### src/rtl/conv_pkg.sv
// rtl/conv_pkg.sv - shared slot state encoding and defaults for conv_sched
package conv_pkg;

    localparam int DATA_W_DEF = 16;
    localparam int KSIZE_DEF  = 9;

    localparam logic [15:0] FP16_ZERO = 16'h0000;

    typedef enum logic [2:0] {
        SLOT_IDLE  = 3'd0,
        SLOT_START = 3'd1,
        SLOT_BUSY  = 3'd2,
        SLOT_DONE  = 3'd3,
        SLOT_CLR   = 3'd4
    } slot_state_t;

endpackage

### src/rtl/conv_sched_slot.sv
// rtl/conv_sched_slot.sv - one engine slot: FSM, held operands, result capture
// Optional per-slot watchdog enabled by CONV_SCHED_TIMEOUT_EN.
module conv_sched_slot
    import conv_pkg::*;
#(
    parameter int DATA_W      = DATA_W_DEF,
    parameter int KSIZE       = KSIZE_DEF,
    parameter int TIMEOUT_CYC = 255
) (
    input  logic                    clk,
    input  logic                    rst_n,
    input  logic                    accept,
    input  logic                    retire,
    input  logic [KSIZE*DATA_W-1:0] job_im,
    input  logic [KSIZE*DATA_W-1:0] job_iw,
    input  logic [DATA_W-1:0]       job_ib,
    input  logic                    pe_valid,
    input  logic [DATA_W-1:0]       pe_om,
    output logic [2:0]              state,
    output logic [KSIZE*DATA_W-1:0] op_im,
    output logic [KSIZE*DATA_W-1:0] op_iw,
    output logic [DATA_W-1:0]       op_ib,
    output logic [DATA_W-1:0]       res,
    output logic                    err
);

    slot_state_t st;

`ifdef CONV_SCHED_TIMEOUT_EN
    localparam int CNT_W = $clog2(TIMEOUT_CYC + 1);
    logic [CNT_W-1:0] wd_cnt;
    logic             wd_err;
    assign err = wd_err;
`else
    logic unused_timeout;
    assign unused_timeout = (TIMEOUT_CYC != 0);
    assign err = 1'b0;
`endif

    assign state = st;

    // Operands load only on accept, so the engine sees them stable until CLR.
    always_ff @(posedge clk or negedge rst_n) begin
        if (!rst_n) begin
            st    <= SLOT_IDLE;
            op_im <= '0;
            op_iw <= '0;
            op_ib <= '0;
            res   <= DATA_W'(FP16_ZERO);
`ifdef CONV_SCHED_TIMEOUT_EN
            wd_cnt <= '0;
            wd_err <= 1'b0;
`endif
        end else begin
            case (st)
                SLOT_IDLE: begin
                    if (accept) begin
                        op_im <= job_im;
                        op_iw <= job_iw;
                        op_ib <= job_ib;
                        st    <= SLOT_START;
                    end
                end
                SLOT_START: begin
                    st <= SLOT_BUSY;
`ifdef CONV_SCHED_TIMEOUT_EN
                    wd_cnt <= '0;
`endif
                end
                SLOT_BUSY: begin
                    if (pe_valid) begin
                        res <= pe_om;
                        st  <= SLOT_DONE;
`ifdef CONV_SCHED_TIMEOUT_EN
                        wd_err <= 1'b0;
                    end else if (wd_cnt == CNT_W'(TIMEOUT_CYC - 1)) begin
                        res    <= DATA_W'(FP16_ZERO);
                        wd_err <= 1'b1;
                        st     <= SLOT_DONE;
                    end else begin
                        wd_cnt <= wd_cnt + 1'b1;
`endif
                    end
                end
                SLOT_DONE: begin
                    if (retire) st <= SLOT_CLR;
                end
                SLOT_CLR: st <= SLOT_IDLE;
                default:  st <= SLOT_IDLE;
            endcase
        end
    end

endmodule

### src/rtl/conv_sched.sv
// rtl/conv_sched.sv - in-order round-robin scheduler over NUM_PE conv engines
// Watchdog per slot enabled by CONV_SCHED_TIMEOUT_EN.
module conv_sched
    import conv_pkg::*;
#(
    parameter int NUM_PE      = 4,
    parameter int DATA_W      = DATA_W_DEF,
    parameter int KSIZE       = KSIZE_DEF,
    parameter int TIMEOUT_CYC = 255
) (
    input  logic                           clk,
    input  logic                           rst_n,
    input  logic                           job_valid,
    output logic                           job_ready,
    input  logic [KSIZE*DATA_W-1:0]        job_im,
    input  logic [KSIZE*DATA_W-1:0]        job_iw,
    input  logic [DATA_W-1:0]              job_ib,
    output logic [NUM_PE*KSIZE*DATA_W-1:0] pe_im,
    output logic [NUM_PE*KSIZE*DATA_W-1:0] pe_iw,
    output logic [NUM_PE*DATA_W-1:0]       pe_ib,
    output logic [NUM_PE-1:0]              pe_start,
    output logic [NUM_PE-1:0]              pe_rst_n,
    input  logic [NUM_PE-1:0]              pe_valid,
    input  logic [NUM_PE*DATA_W-1:0]       pe_om,
    output logic                           res_valid,
    input  logic                           res_ready,
    output logic [DATA_W-1:0]              res_data,
    output logic                           res_err,
    output logic                           busy
);

    localparam int PTR_W = (NUM_PE > 1) ? $clog2(NUM_PE) : 1;

    logic [PTR_W-1:0]  wr_ptr, rd_ptr;
    logic [2:0]        st      [NUM_PE];
    logic [DATA_W-1:0] res_arr [NUM_PE];
    logic [NUM_PE-1:0] err_vec, busy_vec;
    logic              accept, retire;

    function automatic logic [PTR_W-1:0] ptr_next(input logic [PTR_W-1:0] p);
        return (p == PTR_W'(NUM_PE - 1)) ? '0 : p + 1'b1;
    endfunction

    assign job_ready = (st[wr_ptr] == SLOT_IDLE);
    assign res_valid = (st[rd_ptr] == SLOT_DONE);
    assign res_data  = res_arr[rd_ptr];
    assign res_err   = err_vec[rd_ptr];
    assign accept    = job_valid && job_ready;
    assign retire    = res_valid && res_ready;
    assign busy      = |busy_vec;

    always_ff @(posedge clk or negedge rst_n) begin
        if (!rst_n) begin
            wr_ptr <= '0;
            rd_ptr <= '0;
        end else begin
            if (accept) wr_ptr <= ptr_next(wr_ptr);
            if (retire) rd_ptr <= ptr_next(rd_ptr);
        end
    end

    for (genvar i = 0; i < NUM_PE; i++) begin : g_slot
        conv_sched_slot #(
            .DATA_W      (DATA_W),
            .KSIZE       (KSIZE),
            .TIMEOUT_CYC (TIMEOUT_CYC)
        ) u_slot (
            .clk      (clk),
            .rst_n    (rst_n),
            .accept   (accept && (wr_ptr == PTR_W'(i))),
            .retire   (retire && (rd_ptr == PTR_W'(i))),
            .job_im   (job_im),
            .job_iw   (job_iw),
            .job_ib   (job_ib),
            .pe_valid (pe_valid[i]),
            .pe_om    (pe_om[i*DATA_W +: DATA_W]),
            .state    (st[i]),
            .op_im    (pe_im[i*KSIZE*DATA_W +: KSIZE*DATA_W]),
            .op_iw    (pe_iw[i*KSIZE*DATA_W +: KSIZE*DATA_W]),
            .op_ib    (pe_ib[i*DATA_W +: DATA_W]),
            .res      (res_arr[i]),
            .err      (err_vec[i])
        );

        // Engine reset follows the global reset as well as the CLR pulse.
        assign pe_start[i] = (st[i] == SLOT_START);
        assign pe_rst_n[i] = rst_n && (st[i] != SLOT_CLR);
        assign busy_vec[i] = (st[i] != SLOT_IDLE);
    end

endmodule

### config.mk
export PLATFORM = asap7
export DESIGN_NAME = conv_sched
export DESIGN_NICKNAME = d
export VERILOG_FILES = /design/src/rtl/conv_pkg.sv /design/src/rtl/conv_sched_slot.sv /design/src/rtl/conv_sched.sv
export SDC_FILE = /design/constraint.sdc
export NUM_CORES = 1
export LEC_CHECK = 0
export BUFFER_PORTS_ARGS = -buffer_cell BUFx4_ASAP7_75t_R
export CORE_AREA = 1 1 54.5 54.7
export CORNER = TC
export DETAILED_ROUTE_END_ITERATION = 8
export DIE_AREA = 0 0 55.5 55.7
export PLACE_DENSITY = 0.56
export SETUP_SLACK_MARGIN = 50.0
export SYNTH_ARGS = -nofsm -noshare
export SYNTH_HDL_FRONTEND = slang
export SYNTH_SLANG_ARGS = --single-unit
### constraint.sdc
# times in ps, capacitances in fF
create_clock -name clk -period 345 [get_ports clk]
set_input_delay 51.75 -clock clk [delete_from_list [all_inputs] [get_ports clk]]
set_output_delay 51.75 -clock clk [all_outputs]
set_load 1 [all_outputs]
### asap7_excerpts/config.mk
# Excerpt of asap7/config.mk
# The design's config.mk overrides what is set with ?=.
export DONT_USE_CELLS          = *x1p*_ASAP7* *xp*_ASAP7*
export DONT_USE_CELLS          += SDF* ICG*
export IO_PLACER_H             ?= M4
export IO_PLACER_V             ?= M5
export PLACE_DENSITY ?= 0.60
export MIN_ROUTING_LAYER       ?= M2
export MIN_CLK_ROUTING_LAYER   ?= M4
export MAX_ROUTING_LAYER       ?= M7
### asap7_excerpts/tech.lef
# Excerpt of asap7/lef/asap7_tech_1x_201209.lef
LAYER M1
  TYPE ROUTING ;
  DIRECTION VERTICAL ;
  PITCH 0.036 ;
  WIDTH 0.018 ;
END M1
LAYER M2
  TYPE ROUTING ;
  DIRECTION HORIZONTAL ;
  WIDTH 0.018 ;
  PITCH 0.045 0.036 ;
END M2
LAYER M3
  TYPE ROUTING ;
  DIRECTION VERTICAL ;
  PITCH 0.036 ;
  WIDTH 0.018 ;
END M3
LAYER M4
  TYPE ROUTING ;
  DIRECTION HORIZONTAL ;
  PITCH 0.048 ;
  WIDTH 0.024 ;
END M4
LAYER M5
  TYPE ROUTING ;
  DIRECTION VERTICAL ;
  PITCH 0.048 ;
  WIDTH 0.024 ;
END M5
LAYER M6
  TYPE ROUTING ;
  DIRECTION HORIZONTAL ;
  PITCH 0.064 ;
  WIDTH 0.032 ;
END M6
LAYER M7
  TYPE ROUTING ;
  DIRECTION VERTICAL ;
  PITCH 0.064 ;
  WIDTH 0.032 ;
  TYPE ROUTING ;
  DIRECTION VERTICAL ;
END M7
# Excerpt of asap7/lef/asap7sc7p5t_28_R_1x_220121a.lef
SITE asap7sc7p5t
  CLASS CORE ;
  SIZE 0.054 BY 0.270 ;
END asap7sc7p5t
### asap7_excerpts/setRC.tcl
# Excerpt of asap7/setRC.tcl
# kohm/um and fF/um, for estimates until the routed wires are extracted.
set_layer_rc -layer M2 -resistance 4.62311E-02 -capacitance 1.84542E-01
set_layer_rc -layer M3 -resistance 3.63251E-02 -capacitance 1.53955E-01
set_layer_rc -layer M4 -resistance 2.03083E-02 -capacitance 1.89434E-01
set_layer_rc -layer M5 -resistance 1.93005E-02 -capacitance 1.71593E-01
set_layer_rc -layer M6 -resistance 1.18619E-02 -capacitance 1.76146E-01
set_layer_rc -layer M7 -resistance 1.25311E-02 -capacitance 1.47030E-01
set_wire_rc -signal -resistance 3.23151E-02 -capacitance 1.73323E-01
set_wire_rc -clock -resistance 5.13971E-02 -capacitance 1.44549E-01
### asap7_excerpts/cells.lib
/* Parts of the Liberty data used for synthesis and timing (excerpt, values as in the source).
   Cells: for some kinds of gate, the type with the most instances after synthesis of the first run.
   It also covers part of the worst setup path after layout of the first run. Delay tables are given
   for some arcs of that path, cut to the rows and columns near its slews and loads. Where several
   tables fit an arc's edges, the slowest sets its delay; tables that set no delay on this path are
   left out. All files have the units and conditions of the first. Other cells, attributes and
   tables are omitted. */
/* asap7/lib/NLDM/asap7sc7p5t_AO_RVT_TT_nldm_211120.lib.gz */
library (asap7sc7p5t_AO_RVT_TT_nldm_211120) {
  delay_model : table_lookup;
  capacitive_load_unit (1,ff);
  leakage_power_unit : "1pW";
  time_unit : "1ps";
  voltage_unit : "1V";
  nom_temperature : 25;
  nom_voltage : 0.7;
  operating_conditions (PVT_0P7V_25C) {
    process : 1;
    temperature : 25;
    voltage : 0.7;
  }
  lu_table_template (delay_template_7x7_x1) {
    variable_1 : input_net_transition;
    variable_2 : total_output_net_capacitance;
  }
  cell (AO21x1_ASAP7_75t_R) {
    area : 0.08748;
    leakage_power () {
      value : 121.333;
    }
    pin (Y) {
      direction : output;
      function : "(A1 * A2) + (B)";
      max_capacitance : 46.08;
      timing () {
        related_pin : "B";
        timing_sense : positive_unate;
        timing_type : combinational;
        when : "(!A1 * A2)";
        cell_fall (delay_template_7x7_x1) {
          index_1 ("5, 10, 20, 40");
          index_2 ("1.44, 2.88, 5.76");
          values ( \
            "23.8612, 29.1279, 38.7999", \
            "25.1099, 30.3734, 40.0511", \
            "27.6486, 32.9208, 42.6057", \
            "32.0751, 37.433, 47.1668" \
          );
        }
      }
    }
    pin (A1) {
      direction : input;
      capacitance : 0.556025;
    }
    pin (A2) {
      direction : input;
      capacitance : 0.57002;
    }
    pin (B) {
      direction : input;
      capacitance : 0.570737;
    }
  }
}
/* asap7/lib/NLDM/asap7sc7p5t_INVBUF_RVT_TT_nldm_220122.lib.gz */
library (asap7sc7p5t_INVBUF_RVT_TT_nldm_211120) {
  lu_table_template (delay_template_7x7_x1) {
    variable_1 : input_net_transition;
    variable_2 : total_output_net_capacitance;
  }
  cell (BUFx4_ASAP7_75t_R) {
    area : 0.10206;
    pin (Y) {
      direction : output;
      function : "A";
      max_capacitance : 184.32;
      timing () {
        related_pin : "A";
        timing_sense : positive_unate;
        timing_type : combinational;
        cell_fall (delay_template_7x7_x1) {
          index_1 ("10, 20");
          index_2 ("5.76, 11.52");
          values ( \
            "31.5193, 37.4587", \
            "35.1102, 41.0524" \
          );
        }
      }
    }
    pin (A) {
      direction : input;
      capacitance : 0.538751;
    }
  }
  cell (BUFx4f_ASAP7_75t_R) {
    area : 0.11664;
    pin (Y) {
      direction : output;
      function : "A";
      max_capacitance : 184.32;
      timing () {
        related_pin : "A";
        timing_sense : positive_unate;
        timing_type : combinational;
        cell_fall (delay_template_7x7_x1) {
          index_1 ("10, 20, 40");
          index_2 ("2.88, 5.76, 11.52");
          values ( \
            "19.3682, 22.2991, 27.5197", \
            "22.941, 25.9408, 31.1485", \
            "29.1482, 32.2832, 37.5894" \
          );
        }
      }
    }
    pin (A) {
      direction : input;
      capacitance : 1.00419;
    }
  }
  cell (BUFx6f_ASAP7_75t_R) {
    area : 0.1458;
    pin (Y) {
      direction : output;
      function : "A";
      max_capacitance : 184.32;
      timing () {
        related_pin : "A";
        timing_sense : positive_unate;
        timing_type : combinational;
        cell_fall (delay_template_7x7_x1) {
          index_1 ("20, 40, 80");
          index_2 ("11.52, 23.04, 46.08");
          values ( \
            "27.2467, 33.9522, 46.7578", \
            "33.501, 40.2615, 53.0502", \
            "42.1747, 49.1103, 61.9839" \
          );
        }
      }
    }
    pin (A) {
      direction : input;
      capacitance : 1.20287;
    }
  }
  cell (INVx1_ASAP7_75t_R) {
    area : 0.04374;
    leakage_power () {
      value : 51.1588;
    }
    pin (Y) {
      direction : output;
      function : "!A";
      max_capacitance : 46.08;
    }
    pin (A) {
      direction : input;
      capacitance : 0.619928;
    }
  }
}
/* asap7/lib/NLDM/asap7sc7p5t_OA_RVT_TT_nldm_211120.lib.gz */
library (asap7sc7p5t_OA_RVT_TT_nldm_211120) {
  lu_table_template (delay_template_7x7_x1) {
    variable_1 : input_net_transition;
    variable_2 : total_output_net_capacitance;
  }
  cell (OA211x2_ASAP7_75t_R) {
    area : 0.11664;
    pin (Y) {
      direction : output;
      function : "(A1 * B * C) + (A2 * B * C)";
      max_capacitance : 92.16;
      timing () {
        related_pin : "A1";
        timing_sense : positive_unate;
        timing_type : combinational;
        cell_fall (delay_template_7x7_x1) {
          index_1 ("10, 20");
          index_2 ("1.44, 2.88");
          values ( \
            "32.9037, 36.8356", \
            "35.2463, 39.199" \
          );
        }
      }
    }
    pin (A1) {
      direction : input;
      capacitance : 0.488092;
    }
    pin (A2) {
      direction : input;
      capacitance : 0.516908;
    }
    pin (B) {
      direction : input;
      capacitance : 0.393812;
    }
    pin (C) {
      direction : input;
      capacitance : 0.404454;
    }
  }
}
/* asap7/lib/NLDM/asap7sc7p5t_SEQ_RVT_TT_nldm_220123.lib */
library (asap7sc7p5t_SEQ_RVT_TT_nldm_220123) {
  lu_table_template (delay_template_7x7) {
    variable_1 : input_net_transition;
    variable_2 : total_output_net_capacitance;
  }
  cell (DFFASRHQNx1_ASAP7_75t_R) {
    area : 0.37908;
    leakage_power () {
      value : 288.555;
    }
    pin (QN) {
      direction : output;
      function : "IQN";
      max_capacitance : 46.08;
      timing () {
        related_pin : "CLK";
        timing_sense : non_unate;
        timing_type : rising_edge;
        cell_fall (delay_template_7x7) {
          index_1 ("5, 10, 20");
          index_2 ("0.72, 1.44");
          values ( \
            "52.3163, 58.133", \
            "54.0278, 59.8579", \
            "57.3852, 63.2169" \
          );
        }
      }
    }
    pin (CLK) {
      direction : input;
      capacitance : 0.462899;
    }
    pin (D) {
      direction : input;
      capacitance : 0.561679;
    }
    pin (RESETN) {
      direction : input;
      capacitance : 0.73979;
    }
    pin (SETN) {
      direction : input;
      capacitance : 1.07945;
    }
    ff (IQN,IQNN) {
      clear : "!SETN";
      clocked_on : "CLK";
      next_state : "!D";
      preset : "!RESETN";
    }
  }
}
=== Cells and area after synthesis of the first run, for the excerpt's cell types ===
{| class="wikitable"
|+ Instances and area
! cell !! count !! total area (µm²)
|-
| DFFASRHQNx1 || 1296 || 491.288
|-
| AO21x1 || 1280 || 111.974
|-
| INVx1 || 1250 || 54.675
|-
| BUFx6f || 71 || 10.352
|-
| OA211x2 || 19 || 2.216
|-
| BUFx4f || 5 || 0.583
|-
| other types (23) || 1649 || 145.261
|-
| total || 5570 || 816.349
|}

=== Slew, load and delay along the final worst setup path of the first run ===
Loads are pin plus wire capacitance. Wire resistance can move a delay away from a plain table lookup.

* Path kind: register to output
* Clock arrival at the launching flip-flop: 117.4 ps

{| class="wikitable"
|+ Arcs
! cell !! pins !! transitions !! input wire delay (ps) !! input transition (ps) !! fanout !! load capacitance (fF) !! arc delay (ps)
|-
| DFFASRHQNx1 || CLK->QN || rise->fall || 0.0 || 17.4 || 1 || 1.27 || 60.9
|-
| BUFx6f || A->Y || fall->fall || 0.1 || 26.0 || 9 || 11.93 || 28.9
|-
| BUFx4 || A->Y || fall->fall || 1.3 || 19.8 || 9 || 6.67 || 35.8
|-
| OA211x2 || A1->Y || fall->fall || 0.4 || 19.8 || 1 || 2.57 || 38.0
|-
| AO21x1 || B->Y || fall->fall || 0.8 || 19.9 || 1 || 1.71 || 28.5
|-
| BUFx4f || A->Y || fall->fall || 0.3 || 17.1 || 1 || 1.22 || 20.2
|}

* Arrival: 332.7 ps
* Data required time: 293.2 ps
* Path slack: -39.4 ps

==> flow_summary.yaml, run 1 <==
sta:
  setup_tns_ps: -9445
  period_minus_slack_ps: 384
  report.final.setup_viol: 698
  fin_ws_ps: -39.4
  slew_viol_final: 19
  max-slew-margin-rel: -0.0315
  hold_ws_ps: 12.6
  fin_skew_ps: 9.63
  period_share: 1.11
  timing.fmax_mhz: 2600
  hold_violations: 0
  worst_pin_slew_ps: 330
  rsz0062_at_grt: "true"
finish:
  areaGrowthSynthToFinish_pct: 54.9
  utilization: 0.442
  final_nets: 10400
  num_antenna_cells: 0
  layout-drive-gt1-share: 0.418
routing:
  via_per_inst: 6.67
  vias: 71400
  drcViolationCount: 0
  wirelength_um: 32500
  post_drt_wl_per_cell_um: 3.04
  first_pass_iters: 4
  ant_nets: 0
  drt-initial-drc-count: 1633
critical_path:
  start_kind: "register"
  worstPathMaxFanout: 9
  cp_slowest_stage_delay_ps: 61
  crit_family: "buffers and inverters"
  cp_data_arrival_time_ps: 333
  ff2ff_setup_slack_ps: -39
  path_cells: "BUFx6f > BUFx4 > OA211x2 > AO21x1 > BUFx4f"
  cp.required_ps: 293
  critPathKind: "register to output pin"
  path_buf_inv: 3
  slowest_stage: "DFFASRHQNx1"
  end_kind: "output pin"
global_routing:
  grt_first_pass_wirelength_um: 43300
  gr-usage-m3: 0.232
  busiest_layer: "M2"
  gr-total-overflow: 0
  grt_max_degree: 117
  grt_pass1_vias: 61600
  grt_use_total: 0.117
  grtUsagem4: 0.0576
  m2_usage: 0.255
synth:
  yosysTopAreaCellShare: 0.602
  ys_ff_latch: 1296
  synth_simple_gate_area_frac: 0.147
  ys_seq_area_frac: 0.602
  synthAdderAreaFrac: 0
  synth_comb_area_leader: "simple AND/OR/NAND/NOR gates"
  ys_types: 29
  syn_area_per_cell_um2: 0.147
  syn-cell-area_um2: 816
  synth-compound-area-share: 0.146
  synth-xor-area-share: 0.000393
  synth_area_leader_cell: "DFFASRHQNx1"
  synthCells: 5570
  async_flop_share: 1.00
  synth_area_leaders: "DFFASRHQNx1 (60%), AO21x1 (14%), NOR2x1 (10%), INVx1 (6.7%), AND2x2 (3.3%)"
  yosysWarnings: 1
  synth_ff_type: "DFFASRHQNx1"
status:
  violations: "slew limit, setup timing"
  status: "finished with violations"
run:
  maxCapViolCount: 0
pwr:
  powerDensity_nw_per_um2: 18600
  peakVddDrop_uv: 10000
  power_mw: 23.5
  p_leak_nw: 1080
placed_design:
  io_buffer_count: 1618
  place.gp.congestion: 0.597
  pre_cts_ws_ps: 25.4
  hpwl_um: 22800
clocking:
  insertion_delay_ps: 117
  clockBufferDepth: 4
  clk_pin_slew_ps: 18
  cts_made_buffers: 80
  cts_sinks: 1296
  clockRootBuffer: "BUFx16f"
  cts_tree: "done"
  cts-htree-levels: 3
die:
  core_area_um2: 2860
  rows: 198
  fp.dieH_um: 55.7
  die_area_um2: 3090
  start_util: 0.286
  die_x_um: 55.5
  io_pins: 1620
worst_hold_path:
  hp-class: "primary input to asynchronous set/reset pin"
worst paths after layout:
check                                           start                           to  cells after the start
min in group clk                          job_iw[131]  g_slot[2].u_slot.op_iw[131]                      4
min reg2reg                g_slot[3].u_slot.op_iw[62]   g_slot[3].u_slot.op_iw[62]                      2
max in group asynchronous                       rst_n   g_slot[3].u_slot.op_iw[50]                      7
max                                         rd_ptr[0]                  res_data[3]                      5
max reg2reg                 g_slot[1].u_slot.state[2]  g_slot[1].u_slot.op_im[129]                     14
min                                             rst_n   g_slot[1].u_slot.op_im[42]                      4
cell type report:
class                      instances  area, um^2
timing repair inverter             1      0.0583
multi-input combinational       2718         257
sequential                      1296         491
tie                             1297        56.7
inverter                        1251        54.9
fill                           13600        1590
tap                              596        17.4
clock inverter                    24        2.78
clock buffer                     116        39.8
timing repair buffer            3415         344
through the flow:
| step | std cells | instance area, um^2 |
|---|---|---|
| after floorplan | 6865 | 873 |
| after global placement | 8942 | 1050 |
| after detailed placement | 8942 | 1050 |
| after CTS | 10500 | 1210 |
| after global routing | 10700 | 1260 |
| final | 10700 | 1260 |
cells in the mapped netlist (3+ instances only):
cell         instances
OAI21x1             18
BUFx4f               5
OA21x2               6
DFFASRHQNx1       1296
AND3x1              24
INVx1             1250
NAND2x1             24
AO21x2              20
AO21x1            1280
AND2x2             309
BUFx6f              71
OR3x1                3
OR2x2               18
BUFx2              103
BUFx3              118
AND4x1              10
NOR2x1             978
BUFx12f              6
OA211x2             19
kinds of logic after synthesis:
group / count (synthesis)
AOI/OAI and AO/OA: 1347
xor gates and xnor gates: 2
buffers and inverters: 1554
DFF: 1296
other: 2
and+or+nand+nor: 1369
layout by cell type, fill, tap and decap left out, drive strengths merged:
cell,instances
AND2,309
AND3,24
AND4,10
AND5,1
AO21,1300
AO211,1
AO221,1
AOI21,2
BUF,3531
CKINVDC,2
DFFASRHQN,1296
INV,1274
NAND2,24
NAND3,1
NOR2,978
OA21,6
OA211,19
OAI21,18
OR2,18
OR3,3
OR4,1
TIEHI,1296
TIELO,1
XNOR2,2
layer usage:
metal  vias to the layer above  routed length, um
M1                       24300                  -
M2                       40000              10600
M3                        6009              15300
M4                        1122               5080
M5                          15               1580
M6                           2                  9
M7                           -                 13
tightest hold or removal path, delay by kind of cell:
kind,cells,cell delay (ps)
buffers and inverters,4,101
power breakdown:
| group | total (mW) | switching (mW) | internal [mW] |
|---|---|---|---|
| sequential | 8.78 | 1.59 | 7.19 |
| clock | 4.32 | 1.71 | 2.61 |
| combinational | 10.4 | 4.21 | 6.23 |
| total | 23.5 | 7.51 | 16.0 |
state kept, by name, summed over array words and instances, names as in the netlist:
register             flops
g_slot.u_slot.op_im    576
g_slot.u_slot.op_iw    576
g_slot.u_slot.op_ib     64
g_slot.u_slot.res       64
g_slot.u_slot.state     12
rd_ptr                   2
wr_ptr                   2
timing repair:
action                                  in CTS  in global routing
hold buffers                              1351                  0
setup buffers                               55                 93
endpoints found under the setup margin    1943               1456
pin swaps                                   12                 22
cloned                                      46                 85
hold endpoints to repair                  1846                  0
(Power assumes the default switching activity.)
==> inputs of run 2 (changes only) <==
Settings changed: CAP_MARGIN set to 20, SETUP_SLACK_MARGIN 50.0 to not set.
==> run 2 against run 1 <==
Net effect: the flow still finishes with violations (slew limit, setup timing); combinational power hardly changed; non-clock buffer count is 23 higher; power is 0.40% lower; largest cell class unchanged; highest routed layer unchanged; clock-buffer cell count stayed put; sequential power is 2% lower; register-to-register slack better by 26 ps; sequential share of layout area is 1.6 points higher.
==> flow_summary.yaml, run 2 (synthesis results as in run 1) <==
finish:
  layout-drive-gt1-share: 0.392
  layout.cells.non_filler: 10700
  largestRegisters: "g_slot.u_slot.op_im: 576 flops, g_slot.u_slot.op_iw: 576 flops"
  layout_commonest_cell: "BUFx2"
  num_antenna_cells: 0
  final_nets: 10500
  layout_common_cells: "BUFx2 (1,637), BUFx4 (1,599), DFFASRHQNx1 (1,296), TIEHIx1 (1,296), AO21x1 (1,280)"
  areaGrowthSynthToFinish_pct: 48.6
  design_area_um2: 1210
  utilization: 0.424
sta:
  setup_tns_ps: -713
  timing.fmax_mhz: 2610
  hold_violations: 0
  period_minus_slack_ps: 383
  worst_pin_slew_ps: 373
  fin_ws_ps: -38.3
  max-slew-margin-rel: -0.164
  report.final.setup_viol: 40
  fin_skew_ps: 9.76
  rsz0062_at_grt: "true"
  slew_viol_final: 39
  hold_ws_ps: 12.1
  period_share: 1.11
critical_path:
  r2r_end: "g_slot[1].u_slot.op_im[107]"
  rr_worst_depth: 8
  end_kind: "output pin"
  r2r-start: "g_slot[1].u_slot.state[0]"
  cp_slowest_stage_delay_ps: 60
  cp-startpoint: "rd_ptr[0]"
  crit_path_end: "res_data[15]"
  cp.required_ps: 293
  start_kind: "register"
  worstPathMaxFanout: 9
  ff2ff_setup_slack_ps: -13
  cp_data_arrival_time_ps: 332
  critPathKind: "register to output pin"
  path_cells: "BUFx6f > BUFx4 > OA211x2 > AO21x1 > BUFx4f"
  slowest_stage: "DFFASRHQNx1"
routing:
  vias: 70000
  post_drt_wl_per_cell_um: 2.86
  first_pass_iters: 4
  drt-initial-drc-count: 1584
  wirelength_um: 30800
  drcViolationCount: 0
  ant_nets: 0
  via_per_inst: 6.52
pwr:
  p_leak_nw: 923
  powerDensity_nw_per_um2: 19300
  peakVddDrop_uv: 8750
  power_mw: 23.4
global_routing:
  grt_max_degree: 117
  grt_first_pass_wirelength_um: 42600
  grt_use_total: 0.115
  gr-total-overflow: 0
  grt_pass1_vias: 62300
die:
  fp.dieH_um: 55.7
  io_pins: 1620
  rows: 198
  start_util: 0.286
  core_area_um2: 2860
  die_x_um: 55.5
  die_area_um2: 3090
placed_design:
  hpwl_um: 22800
  io_buffer_count: 1618
  placed_cell_area_um2: 1050
  dp_cells: 8942
  pre_cts_ws_ps: 25.4
  place.gp.congestion: 0.597
clocking:
  clk_pin_slew_ps: 24
  clockBufferDepth: 4
  insertion_delay_ps: 117
  cts-htree-levels: 3
  cts_sinks: 1296
  clockRootBuffer: "BUFx16f"
  cts_made_buffers: 80
  cts_tree: "done"
status:
  violations: "slew limit, setup timing"
  status: "finished with violations"
worst_hold_path:
  hp-class: "primary input to register"
run:
  maxCapViolCount: 0
[run 2: cell count changes in the layout (fill, tap and decap cells not counted), moves of 7 or more]
cell / previous run / this run
NOR2x1: 704 / 975
NOR2x2: 274 / 3
BUFx2: 1362 / 1637
BUFx6f: 123 / 80
BUFx3: 115 / 93
BUFx4: 1614 / 1599
AND2x2: 296 / 309
BUFx12f: 170 / 6
AND2x4: 13 / 0
BUFx4f: 24 / 17
[run 2: worst max-delay path, delay by kind of cell, from the launching register on]
family,cells,cell delay (ps)
AO/OA/AOI/OAI,2,66
flip-flops,1,60
buffers and inverters,3,85
[run 2: cell type report]
cell class | count | area (um^2)
Timing Repair inverter | 1 | 0.0583
Fill cell | 13800 | 1640
Tap cell | 596 | 17.4
Sequential cell | 1296 | 491
Multi-Input combinational cell | 2718 | 241
Tie cell | 1297 | 56.7
Inverter | 1251 | 54.8
Clock inverter | 24 | 2.78
Timing Repair Buffer | 3438 | 309
Clock buffer | 116 | 39.8
[run 2: where the power goes]
part / internal, mW / switching, mW
clock: 2.61 / 1.71
combinational: 6.27 / 4.25
sequential: 7.19 / 1.41
total: 16.1 / 7.37
[run 2: worst min path at each step]
stage                 from                           to  slack (ps)  cells past startpoint
2_1_floorplan        rst_n    g_slot[0].u_slot.op_ib[0]          31                      0
3_3_place_gp         rst_n  g_slot[3].u_slot.op_im[129]          55                      1
3_5_place_dp         rst_n  g_slot[3].u_slot.op_im[129]          54                      1
4_1_cts        job_iw[113]  g_slot[0].u_slot.op_iw[113]         0.1                      5
5_1_grt         job_iw[16]   g_slot[1].u_slot.op_iw[16]           9                      5
6_report       job_iw[133]  g_slot[2].u_slot.op_iw[133]          12                      4
[run 2: per-layer routing]
metal | track usage | vias up | routed length [um]
M1 | - | 24400 | -
M2 | 0.248 | 38900 | 10000
M3 | 0.229 | 5598 | 14400
M4 | 0.0559 | 1119 | 4790
M5 | 0.0315 | 20 | 1520
M6 | 0.000316 | 4 | 16
M7 | 0.000410 | - | 14
[run 2: timing repair]
action,in CTS,in global routing
resized for setup,45,36
endpoints found under the setup margin,24,64
setup buffers,13,7
cloned,1,7
hold buffers,1625,0
hold endpoints to repair,1846,0
pin swaps,8,4
==> inputs of run 3 (changes only) <==
Settings changed: CORE_AREA 1 1 54.5 54.7 to 1 1 54 54.2, CTS_BUF_LIST set to BUFx4_ASAP7_75t_R, DIE_AREA 0 0 55.5 55.7 to 0 0 55 55.2.
==> run 3 against run 2 <==
Net effect: global-route usage increased by 0.56 points; critical endpoint is now res_data[10]; critical path depth increased by 1; clock-buffer cell count increased by 220; worst hold slack improved by 9.9 ps; the run ends with setup timing unresolved; flip-flop and latch count unchanged; power decreased by 2.0%; sequential power about the same; non-clock buffer count increased by 768; clock power decreased by 18%; critical path type unchanged; clock skew increased by 2.9 ps; die area decreased by 1.8%; worst setup slack got worse by 33 ps.
==> flow_summary.yaml, run 3 (synthesis results as in run 1) <==
status:
  status: "finished with violations"
  violations: "setup timing"
die:
  io_pins: 1620
  die_area_um2: 3040
  core_area_um2: 2800
  rows: 196
  start_util: 0.291
  fp.dieH_um: 55.2
  die_x_um: 55
critical_path:
  slowest_stage: "DFFASRHQNx1"
  start_kind: "register"
  end_kind: "output pin"
  cp.required_ps: 293
  cp_data_arrival_time_ps: 364
  cp_slowest_stage_delay_ps: 64
  path_cells: "BUFx6f > BUFx12f > NAND2x1 > OA211x2 > AO21x1 > BUFx4f"
  critPathKind: "register to output pin"
  worstPathMaxFanout: 8
sta:
  fin_skew_ps: 12.7
  report.final.setup_viol: 56
  timing.fmax_mhz: 2400
  slew_viol_final: 0
  fin_ws_ps: -71.0
  rsz0062_at_grt: "true"
  hold_violations: 0
  worst_pin_slew_ps: 283
  period_share: 1.21
  setup_tns_ps: -2078
  hold_ws_ps: 22.0
  period_minus_slack_ps: 416
  max-slew-margin-rel: 0.117
finish:
  utilization: 0.454
  layout_common_cells: "BUFx2 (2,235), BUFx4 (1,868), DFFASRHQNx1 (1,296), TIEHIx1 (1,296), AO21x1 (1,280)"
  layout_commonest_cell: "BUFx2"
  layout-drive-gt1-share: 0.452
  final_nets: 11400
  largestRegisters: "g_slot.u_slot.op_im: 576 flops, g_slot.u_slot.op_iw: 576 flops"
  layout.cells.non_filler: 11800
  areaGrowthSynthToFinish_pct: 55.9
  nFillCells: 13600
  num_antenna_cells: 0
clocking:
  clockBufferDepth: 4
  cts_made_buffers: 234
  insertion_delay_ps: 152
  clk_pin_slew_ps: 18
  clockRootBuffer: "BUFx4"
  cts_tree: "done"
  cts-htree-levels: 4
  cts_sinks: 1296
pwr:
  peakVddDrop_uv: 6140
  p_leak_nw: 967
  powerDensity_nw_per_um2: 18100
  power_mw: 23.0
routing:
  vias: 76100
  wirelength_um: 32500
  ant_nets: 0
  first_pass_iters: 5
  drt-initial-drc-count: 1715
  post_drt_wl_per_cell_um: 2.77
  via_per_inst: 6.47
  drcViolationCount: 0
global_routing:
  gr-total-overflow: 0
  grt_first_pass_wirelength_um: 43900
  grt_use_total: 0.120
  grt_max_degree: 139
  grt_pass1_vias: 64800
placed_design:
  place.gp.congestion: 0.604
  io_buffer_count: 1618
  dp_cells: 8924
  hpwl_um: 22800
run:
  maxCapViolCount: 0
worst_hold_path:
  hp-class: "primary input to register"
[run 3: power breakdown]
group | internal (mW) | switching (mW) | total (mW)
clock | 1.77 | 1.75 | 3.52
combinational | 6.46 | 4.43 | 10.9
sequential | 7.18 | 1.39 | 8.57
total | 15.4 | 7.57 | 23.0
[run 3: cell type report]
type	instances	area, um^2	area share
clock buffer	336	34.3	0.0270
clock inverter	63	4.67	0.00367
inverter	1251	55.5	0.0436
multi-input combinational	2718	241	0.189
sequential	1296	491	0.386
tap	590	17.2	0.0135
tie	1297	56.7	0.0446
timing repair buffer	4206	372	0.292
timing repair inverter	1	0.0583	0.0000458
[run 3: repair_timing]
action                                  in CTS  in global routing
gates cloned                                 3                  5
setup buffers                               41                149
endpoints found under the setup margin      68                369
hold buffers                              1875                362
resized for setup                          117                114
hold endpoints to repair                  2537                177
pin swaps                                   15                 19
[run 3: worst paths after layout]
path,startpoint,to,slack [ps],cells past startpoint
hold reg to reg,g_slot[3].u_slot.op_iw[75],g_slot[3].u_slot.op_iw[75],70,2
setup / recovery,rd_ptr[0],res_data[10],-71,6
setup reg to reg,g_slot[0].u_slot.state[1],g_slot[0].u_slot.op_iw[26],-38,6
max in group asynchronous,rst_n,g_slot[1].u_slot.op_im[1],134,6
hold / removal,job_iw[135],g_slot[0].u_slot.op_iw[135],22,6
min in group asynchronous,rst_n,g_slot[3].u_slot.op_im[126],40,5
[run 3: through the flow]
step | area (um^2) | setup slack (ps)
2_1_floorplan | 873 | 62.0
3_3_place_gp | 1050 | 26.4
5_1_grt | 1270 | -104
3_5_place_dp | 1050 | 22.8
4_1_cts | 1230 | -96.6
6_report | 1270 | -71.0
[run 3: routing by layer]
| layer | up-vias | wire (um) | global-route usage |
|---|---|---|---|
| M3 | 6751 | 15200 | 0.238 |
| M4 | 1353 | 5380 | 0.0637 |
| M6 | 4 | 23 | 0.000503 |
| M7 | - | 0 | 0 |
| M2 | 41700 | 10300 | 0.259 |
| M5 | 24 | 1630 | 0.0320 |
| M1 | 26300 | - | - |
[run 3: worst max-delay path: cells and delay by family (launching register included)]
family | cells | cell delay (ps)
buf+inv | 3 | 74
simple gates | 1 | 9
flops | 1 | 64
compound gates | 2 | 62
